<file path="config.mk">
export PLATFORM = ihp-sg13g2
export DESIGN_NAME = row_stream_ctrl
export DESIGN_NICKNAME = d
export VERILOG_FILES = /design/src/rtl/row_stream_ctrl.sv
export SDC_FILE = /design/constraint.sdc
export NUM_CORES = 1
export LEC_CHECK = 0
export BUFFER_PORTS_ARGS = -buffer_cell sg13g2_buf_2
export CORE_MARGIN = 25
export CORE_UTILIZATION = 52
export CTS_BUF_LIST = sg13g2_buf_4
export DETAILED_ROUTE_END_ITERATION = 8
export PLACE_DENSITY = 0.79
export SETUP_SLACK_MARGIN = 0.2
export SLEW_MARGIN = 20
export SYNTH_ARGS = -nofsm -noshare
export SYNTH_HDL_FRONTEND = slang
export SYNTH_SLANG_ARGS = --single-unit
</file>
<file path="constraint.sdc">
create_clock -name clk -period 1 [get_ports clk]
set_input_delay 0.15 -clock clk [delete_from_list [all_inputs] [get_ports clk]]
set_output_delay 0.15 -clock clk [all_outputs]
set_load 0.005 [all_outputs]
</file>
<file path="src/rtl/row_stream_ctrl.sv">
// row_stream_ctrl: requests image rows from the loader one at a time, splits
// each row into words and streams them to the accelerator over valid/ready.
// Pauses between rows while interrupt is high and flags end of image.
//
// state  | meaning
// -------+---------------------------------------------------------------
// IDLE   | waiting for load_process, all outputs low
// REQ    | one-cycle send pulse asking the loader for the next row
// WAIT   | row_ready high, waiting for the row handshake
// STREAM | presenting shreg low word until the last word is accepted
// PAUSE  | between rows, held while interrupt is high
// DONE   | image complete, done/stop high until load_process drops
module row_stream_ctrl #(
    parameter int ROW_W    = 480,
    parameter int WORD_W   = 16,
    parameter int NUM_ROWS = 32,
    parameter int CNT_W    = 6
) (
    input  logic              clk,
    input  logic              rst,
    input  logic              load_process,
    input  logic              interrupt,
    input  logic [ROW_W-1:0]  row_in,
    input  logic              row_valid,
    output logic              row_ready,
    output logic              send,
    output logic              stop,
    output logic [WORD_W-1:0] word_out,
    output logic              word_valid,
    input  logic              word_ready,
    output logic [CNT_W-1:0]  row_idx,
    output logic              done
);

    localparam int WORDS = ROW_W / WORD_W;
    localparam int WC_W  = (WORDS > 1) ? $clog2(WORDS) : 1;
    localparam logic [WC_W-1:0]  LAST_WORD = WC_W'(WORDS - 1);
    localparam logic [CNT_W-1:0] LAST_ROW  = CNT_W'(NUM_ROWS - 1);

    typedef enum logic [2:0] {
        S_IDLE,
        S_REQ,
        S_WAIT,
        S_STREAM,
        S_PAUSE,
        S_DONE
    } state_t;

    state_t            state_q, state_d;
    logic [CNT_W-1:0]  row_idx_q, row_idx_d;
    logic [WC_W-1:0]   word_cnt_q, word_cnt_d;
    logic [ROW_W-1:0]  shreg_q, shreg_d;

    // State, row counter, word counter and shift register; reset discards any partial row.
    always_ff @(posedge clk) begin
        if (rst) begin
            state_q    <= S_IDLE;
            row_idx_q  <= '0;
            word_cnt_q <= '0;
            shreg_q    <= '0;
        end else begin
            state_q    <= state_d;
            row_idx_q  <= row_idx_d;
            word_cnt_q <= word_cnt_d;
            shreg_q    <= shreg_d;
        end
    end

    // Next-state and Moore outputs; word_out is forced low whenever no word is offered.
    always_comb begin
        state_d    = state_q;
        row_idx_d  = row_idx_q;
        word_cnt_d = word_cnt_q;
        shreg_d    = shreg_q;
        send       = 1'b0;
        row_ready  = 1'b0;
        word_valid = 1'b0;
        word_out   = '0;
        done       = 1'b0;
        stop       = 1'b0;

        case (state_q)
            S_IDLE: begin
                if (load_process) begin
                    row_idx_d = '0;
                    state_d   = S_REQ;
                end
            end
            S_REQ: begin
                send    = 1'b1;
                state_d = S_WAIT;
            end
            S_WAIT: begin
                row_ready = 1'b1;
                if (row_valid) begin
                    shreg_d    = row_in;
                    word_cnt_d = '0;
                    state_d    = S_STREAM;
                end
            end
            S_STREAM: begin
                word_valid = 1'b1;
                word_out   = shreg_q[WORD_W-1:0];
                if (word_ready) begin
                    shreg_d    = shreg_q >> WORD_W;
                    word_cnt_d = word_cnt_q + WC_W'(1);
                    if (word_cnt_q == LAST_WORD) begin
                        // interrupt only matters here, so a row is never cut short
                        if (row_idx_q == LAST_ROW) begin
                            state_d = S_DONE;
                        end else begin
                            row_idx_d = row_idx_q + CNT_W'(1);
                            state_d   = interrupt ? S_PAUSE : S_REQ;
                        end
                    end
                end
            end
            S_PAUSE: begin
                if (!interrupt) begin
                    state_d = S_REQ;
                end
            end
            S_DONE: begin
                done = 1'b1;
                stop = 1'b1;
                if (!load_process) begin
                    state_d = S_IDLE;
                end
            end
            default: begin
                state_d = S_IDLE;
            end
        endcase
    end

    assign row_idx = row_idx_q;

endmodule
</file>
==> results.toml, run 1 <==
[synthesis]
yosys-top-cells-count = "sg13g2_nor2_1, sg13g2_dfrbpq_1, sg13g2_nor3_1"
post_synth_main_area_contributors = "sg13g2_dfrbpq_1, sg13g2_mux2_1, sg13g2_nor2_1"
synthDistinctLibCells = 30
cell_area_after_synthesis_sq_um = 49400
postSynthCellCount = 2731
yosys_register_bits = 494
synth_largest_type_area_fraction_pct = 49.0
yosys_warning_count = 1
syn_area_per_cell_sq_um = 18.1
ys_dominant_reg_cell = "sg13g2_dfrbpq_1"
ys_seq_area_share_pct = 49.0
synth_top_area_cell = "sg13g2_dfrbpq_1"
synth.most_common_cell = "sg13g2_nor2_1"

[global_routing]
grt_start_max_net_pins = 17
grt_remaining_overflow = 0
grt_util_all_layers_pct = 17.1
initial_antenna_violation_count = 1
vias_in_the_first_global_route = 28800
wire_length_of_the_first_global_routing_pass_um = 244000

[routing]
drt_iter0_drc = 3616
wl_metal4_um = 28200
routedWlPerCell_um = 41.9
drtPass1Iterations = 7
drcViolationCount = 0
wl_metal3_um = 81000
post_drt_via_cell_ratio = 6.60
drt-metal2-wl_um = 85300
routed_wl_um = 196000
detailroute.via_count = 30900
detail-route-antenna-nets = 0

[run_status]
result_of_the_run = "complete, but fails checks"
violations = "max-fanout violations, negative setup slack"

[job]
cap_violations = 0

[pwr]
p_int_w = 0.0375
power.density_cell_area_nw_per_um2 = 656
switching_power_total_w = 0.0110
leak_pwr_nw = 2090
peakVddDrop_v = 0.00880
power.share.clock_pct = 21.2
sw_frac_of_total_pct = 22.7
seq_power_share_pct = 60.5
power.share.combinational_pct = 18.3

[die]
floorplan.die.width_um = 358
design.die.area_sq_um = 128000
floorplan.io_pins = 513
std_cell_rows = 81
starting_density_of_the_core_pct = 52.4
nWellTaps = 0
chipHeight_um = 358
core_region_area_sq_um = 94200

[sta]
hold_viol = 0
timing.final.crit_period_ns = 1.72
fanout_violations = 1
rsz_0062_raised_after_global_routing = "true"
clock-skew-final_ns = 0.0390
post-route-worst-setup-slack_ns = -0.715
hold-worst-slack_ns = 0.0672
min_period_over_period_pct = 172
setup_viol = 518
timing.max_slew.rel_slack_pct = 89.2
worstMarginPinSlew_ns = 0.270
fmaxAchievable_mhz = 583
slew_violations = 0

[cells_and_area]
layout-drive-gt1-share_pct = 28.4
area_growth_pct = 49.6
nets = 5116

[placement]
post-place-ws_ns = -0.373
hpwl_um = 102000
io_port_bufs = 512
routabilityCongestion = 0.628

[setup_path]
worstReg2RegEnd = "shreg_q[301]$_SDFFE_PP0P_"
worst_r2r_path_depth = 16
timing.critical_path.fanout_max = 7
cp_data_required_time_ns = 1.37
crit_type = "flip-flop to flip-flop"
startpoint_type = "flip-flop"
arrival_time_of_data_at_the_critical_path_endpoint_ns = 2.09
end_kind = "flip-flop"
r2r_setup_slack_ns = -0.72
crit-reg2reg-launch = "state_q[0]$_SDFFE_PP0P_"

[clock_network]
htreeDepth = 4
source_to_sink_clock_delay_at_the_later_pin_of_the_worst_skew_pair_ns = 0.56
numClockSinks = 494
cts_tree = "done"
clk_pin_slew_ns = 0.06
cts_root_buffer = "sg13g2_buf_4"
number_of_buffers_between_clock_root_and_the_deepest_sink = 3
cts_inserted_buffers = 106

[min_path]
worst_hold_path.num_cells = 4
hold_path_end = "shreg_q[60]$_SDFFE_PP0P_"
hold_class = "input pin to flip-flop"
holdCritStartpoint = "rst"
[power groups by stage]
stage	logic (W)	registers, W	clock network, W
after detailed placement	0.00572	0.0296	0
after floorplan	0.00396	0.0293	0
final	0.00886	0.0293	0.0103
after CTS	0.00712	0.0292	0.00948
after global placement	0.00559	0.0295	0
after global routing	0.00921	0.0294	0.0108
[timing repair]
item | CTS | global route
hold buffers | 486 | 3
gates resized for setup | 93 | 393
endpoints found under the setup margin | 521 | 521
endpoints found under the hold margin | 487 | 7
pin swaps | 9 | 82
setup buffers | 23 | 34
[through the flow]
stage                     utilization [%]  setup TNS [ns]  cells  instance area [sq um]  power, W
after floorplan                         -          -13.81   3224                  53300    0.0332
after global placement               63.4          -76.83   3974                  59800    0.0351
after detailed placement             63.5          -88.99   3976                  59800    0.0353
after CTS                            74.9         -217.23   4646                  70600    0.0458
after global routing                 78.4         -285.91   4684                  73900    0.0494
final                                78.4         -243.63   4684                  73900    0.0485
[flip-flops by register name, summed over array words and instances (netlist names)]
register and count:
state_q 3, word_cnt_q 5, shreg_q 480, row_idx 6
[cell type report]
class	count	area, sq um
Antenna cell	1	5.44
Clock buffer	113	1640
Multi-Input combinational cell	1990	22600
Fill cell	2914	20300
Timing Repair Buffer	1532	21400
Inverter	12	99.8
Tie cell	494	3590
Clock inverter	48	305
Sequential cell	494	24200
[layer usage]
metal | up-vias | part of all wire, % | track usage (%)
Metal5 | - | 0.91 | 0.205
Metal4 | 176 | 14 | 3.24
Metal3 | 3023 | 41 | 26.1
Metal2 | 14700 | 43 | 40.7
Metal1 | 13000 | - | -
[critical path: stages, from the launching register on]
cell and delay (ns):
sg13g2_dfrbpq_2 0.20, sg13g2_nand3b_1 0.11, sg13g2_buf_1 0.09, sg13g2_buf_1 0.06, sg13g2_buf_1 0.06, sg13g2_buf_1 0.07, sg13g2_buf_1 0.06, sg13g2_buf_1 0.06
sg13g2_buf_2 0.08, sg13g2_buf_16 0.09, sg13g2_buf_16 0.09, sg13g2_buf_16 0.08, sg13g2_buf_16 0.08, sg13g2_buf_8 0.08, sg13g2_mux2_1 0.14, sg13g2_nor2_1 0.06
sg13g2_nor3_1 0.14
[placed cells by master, fill, tap and decap left out, types with 17 or more instances in the layout]
| master | synthesis | layout |
|---|---|---|
| sg13g2_nor3_1 | 473 | 293 |
| sg13g2_buf_4 | 20 | 185 |
| sg13g2_buf_2 | 18 | 596 |
| sg13g2_dfrbpq_1 | 494 | 492 |
| sg13g2_nor3_2 | 1 | 181 |
| sg13g2_a22oi_1 | 17 | 17 |
| sg13g2_buf_16 | 7 | 56 |
| sg13g2_nor2_1 | 956 | 810 |
| sg13g2_nor2_2 | 0 | 146 |
| sg13g2_tiehi | 1 | 494 |
| sg13g2_buf_8 | 137 | 132 |
| sg13g2_dlygate4sd3_1 | 0 | 489 |
| sg13g2_mux2_1 | 470 | 465 |
| sg13g2_buf_1 | 52 | 187 |
| sg13g2_inv_1 | 11 | 42 |
[how the worst max path moves through the flow]
stage / start / to / slack [ns] / depth (start not counted)
finish: state_q[0]$_SDFFE_PP0P_ / shreg_q[301]$_SDFFE_PP0P_ / -0.72 / 16
global route: state_q[2]$_SDFFE_PP0P_ / shreg_q[267]$_SDFFE_PP0P_ / -0.81 / 16
CTS: state_q[1]$_SDFFE_PP0P_ / word_out[5] / -0.57 / 7
detailed placement: state_q[0]$_SDFFE_PP0P_ / shreg_q[337]$_SDFFE_PP0P_ / -0.37 / 8
global placement: state_q[0]$_SDFFE_PP0P_ / shreg_q[215]$_SDFFE_PP0P_ / -0.24 / 7
floorplan: state_q[1]$_SDFFE_PP0P_ / row_idx[4]$_SDFFE_PP0P_ / -0.05 / 8
[logic make-up after synthesis]
family | count (synthesis) | synth area share (%)
simple gates | 1482 | 23.9
flops | 494 | 49.0
mux | 470 | 17.3
buf+inv | 246 | 9.01
compound gates | 38 | 0.781
other cells | 1 | 0.0147
No activity file was read; power rests on OpenSTA's default activity.
==> run 2, diff against run 1 <==
--- a/config.mk
+++ b/config.mk
@@ -7,11 +7,12 @@
 export LEC_CHECK = 0
 export BUFFER_PORTS_ARGS = -buffer_cell sg13g2_buf_2
 export CORE_MARGIN = 25
-export CORE_UTILIZATION = 52
+export CORE_UTILIZATION = 63
 export CTS_BUF_LIST = sg13g2_buf_4
 export DETAILED_ROUTE_END_ITERATION = 8
-export PLACE_DENSITY = 0.79
+export PLACE_DENSITY = 0.9
 export SETUP_SLACK_MARGIN = 0.2
+export SKIP_CTS_REPAIR_TIMING = 1
 export SLEW_MARGIN = 20
 export SYNTH_ARGS = -nofsm -noshare
 export SYNTH_HDL_FRONTEND = slang
==> constraint.sdc (replaced) <==
create_clock -name clk -period 2 [get_ports clk]
set_input_delay 0.3 -clock clk [delete_from_list [all_inputs] [get_ports clk]]
set_output_delay 0.3 -clock clk [all_outputs]
set_load 0.005 [all_outputs]
==> results.toml, run 2 (same netlist as run 1, synthesis figures left out) <==
[die]
nWellTaps = 0
design.die.area_sq_um = 109000
core_region_area_sq_um = 77100
floorplan.die.width_um = 330
std_cell_rows = 73
floorplan.io_pins = 513
starting_density_of_the_core_pct = 64.1
chipHeight_um = 330

[clock_network]
numClockSinks = 494
cts_inserted_buffers = 103
number_of_buffers_between_clock_root_and_the_deepest_sink = 3
cts_root_buffer = "sg13g2_buf_4"
source_to_sink_clock_delay_at_the_later_pin_of_the_worst_skew_pair_ns = 0.48
htreeDepth = 4
clk_pin_slew_ns = 0.05
cts_tree = "done"

[setup_path]
end_kind = "output pin"
timing.critical_path.fanout_max = 8
cp_data_required_time_ns = 1.70
crit_type = "flip-flop to output pin"
path_cells = "nand3b_1 -> inv_2 -> buf_8 -> buf_4 -> and2_1 -> buf_2"
critical_path_depth = 6
critPathTopFamily = "buffers and inverters"
worst_r2r_path_depth = 9
critical_path.endpoint = "word_out[2]"
worst-path-buf-inv = 4
r2r_setup_slack_ns = 0.36
critical-path-max-stage-delay_ns = 0.22
worstReg2RegEnd = "shreg_q[96]$_SDFFE_PP0P_"
arrival_time_of_data_at_the_critical_path_endpoint_ns = 1.41
cp-startpoint = "state_q[0]$_SDFFE_PP0P_"
startpoint_type = "flip-flop"
crit-reg2reg-launch = "state_q[1]$_SDFFE_PP0P_"
cpMaxStageDelayCell = "sg13g2_dfrbpq_2"

[cells_and_area]
area_growth_pct = 18.3
largest_reg_flops = 480
layout.core_utilization_pct = 75.8
most-common-layout-cells = "sg13g2_nor2_1, sg13g2_buf_2, sg13g2_tiehi"
nets = 4488
post_layout_nonfiller_instances = 4061
antenna_cells = 0
top_register = "shreg_q"
register_area_sq_um = 24200
multi_input_gate_area_sq_um = 20700
layout-drive-gt1-share_pct = 17.2
mostFrequentLayoutCell = "sg13g2_nor2_1"
final.fill_count = 3143

[global_routing]
wire_length_of_the_first_global_routing_pass_um = 168000
initial_antenna_violation_count = 0
grt_remaining_overflow = 0
vias_in_the_first_global_route = 23000
grt_util_all_layers_pct = 13.3
grt_start_max_net_pins = 17

[placement]
placed_cells_incl_taps = 3876
routabilityCongestion = 0.623
post-place-ws_ns = 0.380
hpwl_um = 93800
io_port_bufs = 512

[sta]
timing.max_slew.rel_slack_pct = 85.4
hold_viol = 0
min_period_over_period_pct = 85.6
fanout_violations = 1
clock-skew-final_ns = 0.0212
rsz_0062_raised_after_global_routing = "true"
timing.final.crit_period_ns = 1.71
post-route-worst-setup-slack_ns = 0.288
setup_viol = 0
fmaxAchievable_mhz = 584
slew_violations = 0
worstMarginPinSlew_ns = 0.365

[pwr]
p_total_w = 0.0218
leak_pwr_nw = 1530
peakVddDrop_v = 0.00702
power.density_cell_area_nw_per_um2 = 372

[routing]
drtPass1Iterations = 5
route.top_layer_used = "Metal5"
wl_metal4_um = 6220
post_drt_via_cell_ratio = 5.60
drcViolationCount = 0
wl_metal3_um = 48400
detailroute.via_count = 22800
routedWlPerCell_um = 28.3
drt_iter0_drc = 1419
detail-route-antenna-nets = 0
routed_wl_um = 115000
drt-metal2-wl_um = 60400

[job]
cap_violations = 0

[run_status]
violations = "max-fanout violations"
result_of_the_run = "complete, but fails checks"

[min_path]
hold_class = "input pin to flip-flop"
run 2: layout make-up:
| cell class | count | area share [%] |
|---|---|---|
| clock buffers | 113 | 2.81 |
| repair buffers | 907 | 13.5 |
| multi-input cells | 1990 | 35.5 |
| inverters | 12 | 0.115 |
| tie cells | 494 | 6.14 |
| flip-flops and latches | 494 | 41.4 |
| clock inverters | 51 | 0.528 |
run 2: worst min-delay path by stage:
stage / start / endpoint / slack [ns] / cells after the start
2_1_floorplan: row_idx[5]$_SDFFE_PP0P_ / row_idx[5]$_SDFFE_PP0P_ / 0.28 / 2
3_3_place_gp: row_idx[5]$_SDFFE_PP0P_ / row_idx[5]$_SDFFE_PP0P_ / 0.29 / 2
3_5_place_dp: row_idx[5]$_SDFFE_PP0P_ / row_idx[5]$_SDFFE_PP0P_ / 0.29 / 2
4_1_cts: row_in[469] / shreg_q[469]$_SDFFE_PP0P_ / -0.04 / 3
5_1_grt: load_process / row_idx[0]$_SDFFE_PP0P_ / 0.01 / 4
6_report: row_in[472] / shreg_q[472]$_SDFFE_PP0P_ / 0.09 / 3
run 2: worst reg2reg max path, stage delays in order (launching register included):
cell             delay, ns
sg13g2_dfrbpq_1       0.19
sg13g2_buf_1          0.16
sg13g2_nand2b_1       0.18
sg13g2_nand2b_1       0.21
sg13g2_buf_8          0.13
sg13g2_buf_1          0.11
sg13g2_buf_1          0.17
sg13g2_buf_1          0.16
sg13g2_nor2_1         0.13
sg13g2_nor3_1         0.07
run 2: per-layer routing:
metal	GRT usage, %	up-vias
Metal5	0	-
Metal4	0.492	4
Metal3	20.1	789
Metal2	33.8	10300
Metal1	-	11700
run 2: where the power goes:
part | switching [W] | internal [W]
clock network | 0.00248 | 0.00216
registers | 0.000292 | 0.0143
logic | 0.00131 | 0.00120
run 2: stage by stage:
stage | instance area [sq um] | setup TNS (ns) | hold slack, ns
after floorplan | 53000 | 0 | 0.281
after global placement | 56200 | 0 | 0.289
after detailed placement | 56200 | 0 | 0.289
after CTS | 58100 | -0.601 | -0.0386
after global routing | 58400 | 0 | 0.0109
final | 58400 | 0 | 0.0905
==> run 3, diff against run 2 <==
--- a/config.mk
+++ b/config.mk
@@ -6,11 +6,13 @@
 export NUM_CORES = 1
 export LEC_CHECK = 0
 export BUFFER_PORTS_ARGS = -buffer_cell sg13g2_buf_2
-export CORE_MARGIN = 25
-export CORE_UTILIZATION = 63
+export CELL_PAD_IN_SITES_DETAIL_PLACEMENT = 1
+export CELL_PAD_IN_SITES_GLOBAL_PLACEMENT = 2
+export CORE_MARGIN = 24
+export CORE_UTILIZATION = 42
 export CTS_BUF_LIST = sg13g2_buf_4
 export DETAILED_ROUTE_END_ITERATION = 8
-export PLACE_DENSITY = 0.9
+export PLACE_DENSITY_LB_ADDON = 0.1
 export SETUP_SLACK_MARGIN = 0.2
 export SKIP_CTS_REPAIR_TIMING = 1
 export SLEW_MARGIN = 20
==> results.toml, run 3 (same netlist as run 1, synthesis figures left out) <==
[run_status]
result_of_the_run = "complete, but fails checks"
violations = "max-fanout violations"

[pwr]
seq_power_share_pct = 65.4
leak_pwr_nw = 3310
sw_frac_of_total_pct = 19.4
p_int_w = 0.0180
peakVddDrop_v = 0.00666
switching_power_total_w = 0.00432
power.share.combinational_pct = 13.0
power.share.clock_pct = 21.5
power.density_cell_area_nw_per_um2 = 355

[clock_network]
cts_inserted_buffers = 112
htreeDepth = 4
clk_pin_slew_ns = 0.05
cts_tree = "done"
source_to_sink_clock_delay_at_the_later_pin_of_the_worst_skew_pair_ns = 0.54
cts_root_buffer = "sg13g2_buf_4"
numClockSinks = 494
number_of_buffers_between_clock_root_and_the_deepest_sink = 3

[setup_path]
r2r_setup_slack_ns = 0.31
startpoint_type = "flip-flop"
worst_r2r_path_depth = 12
arrival_time_of_data_at_the_critical_path_endpoint_ns = 2.10
crit-reg2reg-launch = "state_q[2]$_SDFFE_PP0P_"
cp_data_required_time_ns = 2.41
timing.critical_path.fanout_max = 8
crit_type = "flip-flop to flip-flop"
end_kind = "flip-flop"
worstReg2RegEnd = "shreg_q[94]$_SDFFE_PP0P_"

[global_routing]
vias_in_the_first_global_route = 24300
groute.layer.metal2.usage_pct = 25.6
wire_length_of_the_first_global_routing_pass_um = 187000
grt_most_used_layer = "Metal2"
grt_start_max_net_pins = 17
grt_remaining_overflow = 0
grt_util_all_layers_pct = 10.7
initial_antenna_violation_count = 1
global_route.usage.metal3_pct = 17.9
use_metal4_pct = 0.0246

[routing]
routedWlPerCell_um = 30.9
drt-metal2-wl_um = 72500
wl_metal4_um = 1700
drt_iter0_drc = 1083
drtPass1Iterations = 5
drcViolationCount = 0
wl_metal3_um = 59800
detailroute.via_count = 23000
routed_wl_um = 134000
detail-route-antenna-nets = 0
post_drt_via_cell_ratio = 5.32

[min_path]
hold_path_end = "shreg_q[151]$_SDFFE_PP0P_"
hold_class = "input pin to flip-flop"
holdCritStartpoint = "row_in[151]"
worst_hold_path.num_cells = 4

[cells_and_area]
top_register = "shreg_q"
final.fill_count = 7900
mostFrequentLayoutCell = "sg13g2_nor2_1"
largest_reg_flops = 480
nets = 4756
area_growth_pct = 27.1
antenna_cells = 0
layout-drive-gt1-share_pct = 16.1
most-common-layout-cells = "sg13g2_nor2_1, sg13g2_buf_2, sg13g2_tiehi"

[die]
starting_density_of_the_core_pct = 42.4
core_region_area_sq_um = 117000
floorplan.die.width_um = 391
std_cell_rows = 90
chipHeight_um = 391
design.die.area_sq_um = 153000
floorplan.io_pins = 513
nWellTaps = 0

[placement]
io_port_bufs = 512
routabilityCongestion = 0.583
hpwl_um = 108000

[sta]
clock-skew-final_ns = 0.0233
timing.max_slew.rel_slack_pct = 81.6
fin_setup_tns_ns = 0
setup_viol = 0
min_period_over_period_pct = 84.7
hold_viol = 0
hold-worst-slack_ns = 0.0707
slew_violations = 0
fmaxAchievable_mhz = 590
rsz_0062_raised_after_global_routing = "true"
worstMarginPinSlew_ns = 0.462
timing.final.crit_period_ns = 1.69
fanout_violations = 1

[job]
cap_violations = 0
## run 3: worst max-delay path, stage by stage (launching register included)
cell	delay, ns
sg13g2_dfrbpq_2	0.20
sg13g2_nand3b_1	0.10
sg13g2_buf_1	0.08
sg13g2_buf_1	0.06
sg13g2_buf_1	0.06
sg13g2_buf_1	0.07
sg13g2_buf_4	0.13
sg13g2_buf_4	0.14
sg13g2_buf_1	0.16
sg13g2_buf_1	0.22
sg13g2_mux2_1	0.23
sg13g2_nor2_1	0.07
sg13g2_nor3_1	0.05
## run 3: per-layer routing
layer   up-vias  part of all wire, %
Metal2    10600                   54
Metal1    12200                    -
Metal3      241                   45
Metal5        -                0.010
Metal4        2                  1.3
## run 3: power groups by stage
stage	Combinational, W	Sequential, W	Clock, W
final	0.00290	0.0146	0.00480
after global routing	0.00321	0.0146	0.00528
after CTS	0.00255	0.0146	0.00485
after detailed placement	0.00254	0.0148	0
after global placement	0.00247	0.0148	0
after floorplan	0.00195	0.0146	0
## run 3: metrics by stage
step | power, W | utilization, % | std cells | instance area (sq um) | setup WS, ns
floorplan | 0.0166 | - | 3224 | 53000 | 0.882
global placement | 0.0172 | 48.3 | 3880 | 56300 | 0.397
detailed placement | 0.0173 | 48.3 | 3881 | 56300 | 0.121
CTS | 0.0220 | 50.0 | 4059 | 58300 | 0.0268
global route | 0.0231 | 53.9 | 4334 | 62800 | 0.186
finish | 0.0223 | 53.9 | 4334 | 62800 | 0.306
## run 3: how the worst max path moves through the flow
stage                                      endpoint                    start  depth (start not counted)
after floorplan                        word_out[10]  state_q[1]$_SDFFE_PP0P_                          8
after global placement     shreg_q[72]$_SDFFE_PP0P_               word_ready                          8
after detailed placement  shreg_q[133]$_SDFFE_PP0P_               word_ready                         10
after CTS                              word_out[12]  state_q[0]$_SDFFE_PP0P_                          6
after global routing      shreg_q[206]$_SDFFE_PP0P_  state_q[2]$_SDFFE_PP0P_                         12
final                      shreg_q[94]$_SDFFE_PP0P_  state_q[2]$_SDFFE_PP0P_                         12
## run 3: area by class of cell
cell class                 instances  area [sq um]  area share, %
multi-input combinational       1990         20700           33.0
sequential                       494         24200           38.6
inverter                          12          78.0          0.124
clock inverter                    65           374          0.595
clock buffer                     113          1640           2.61
timing repair buffer            1166         12200           19.4
tie                              494          3590           5.71
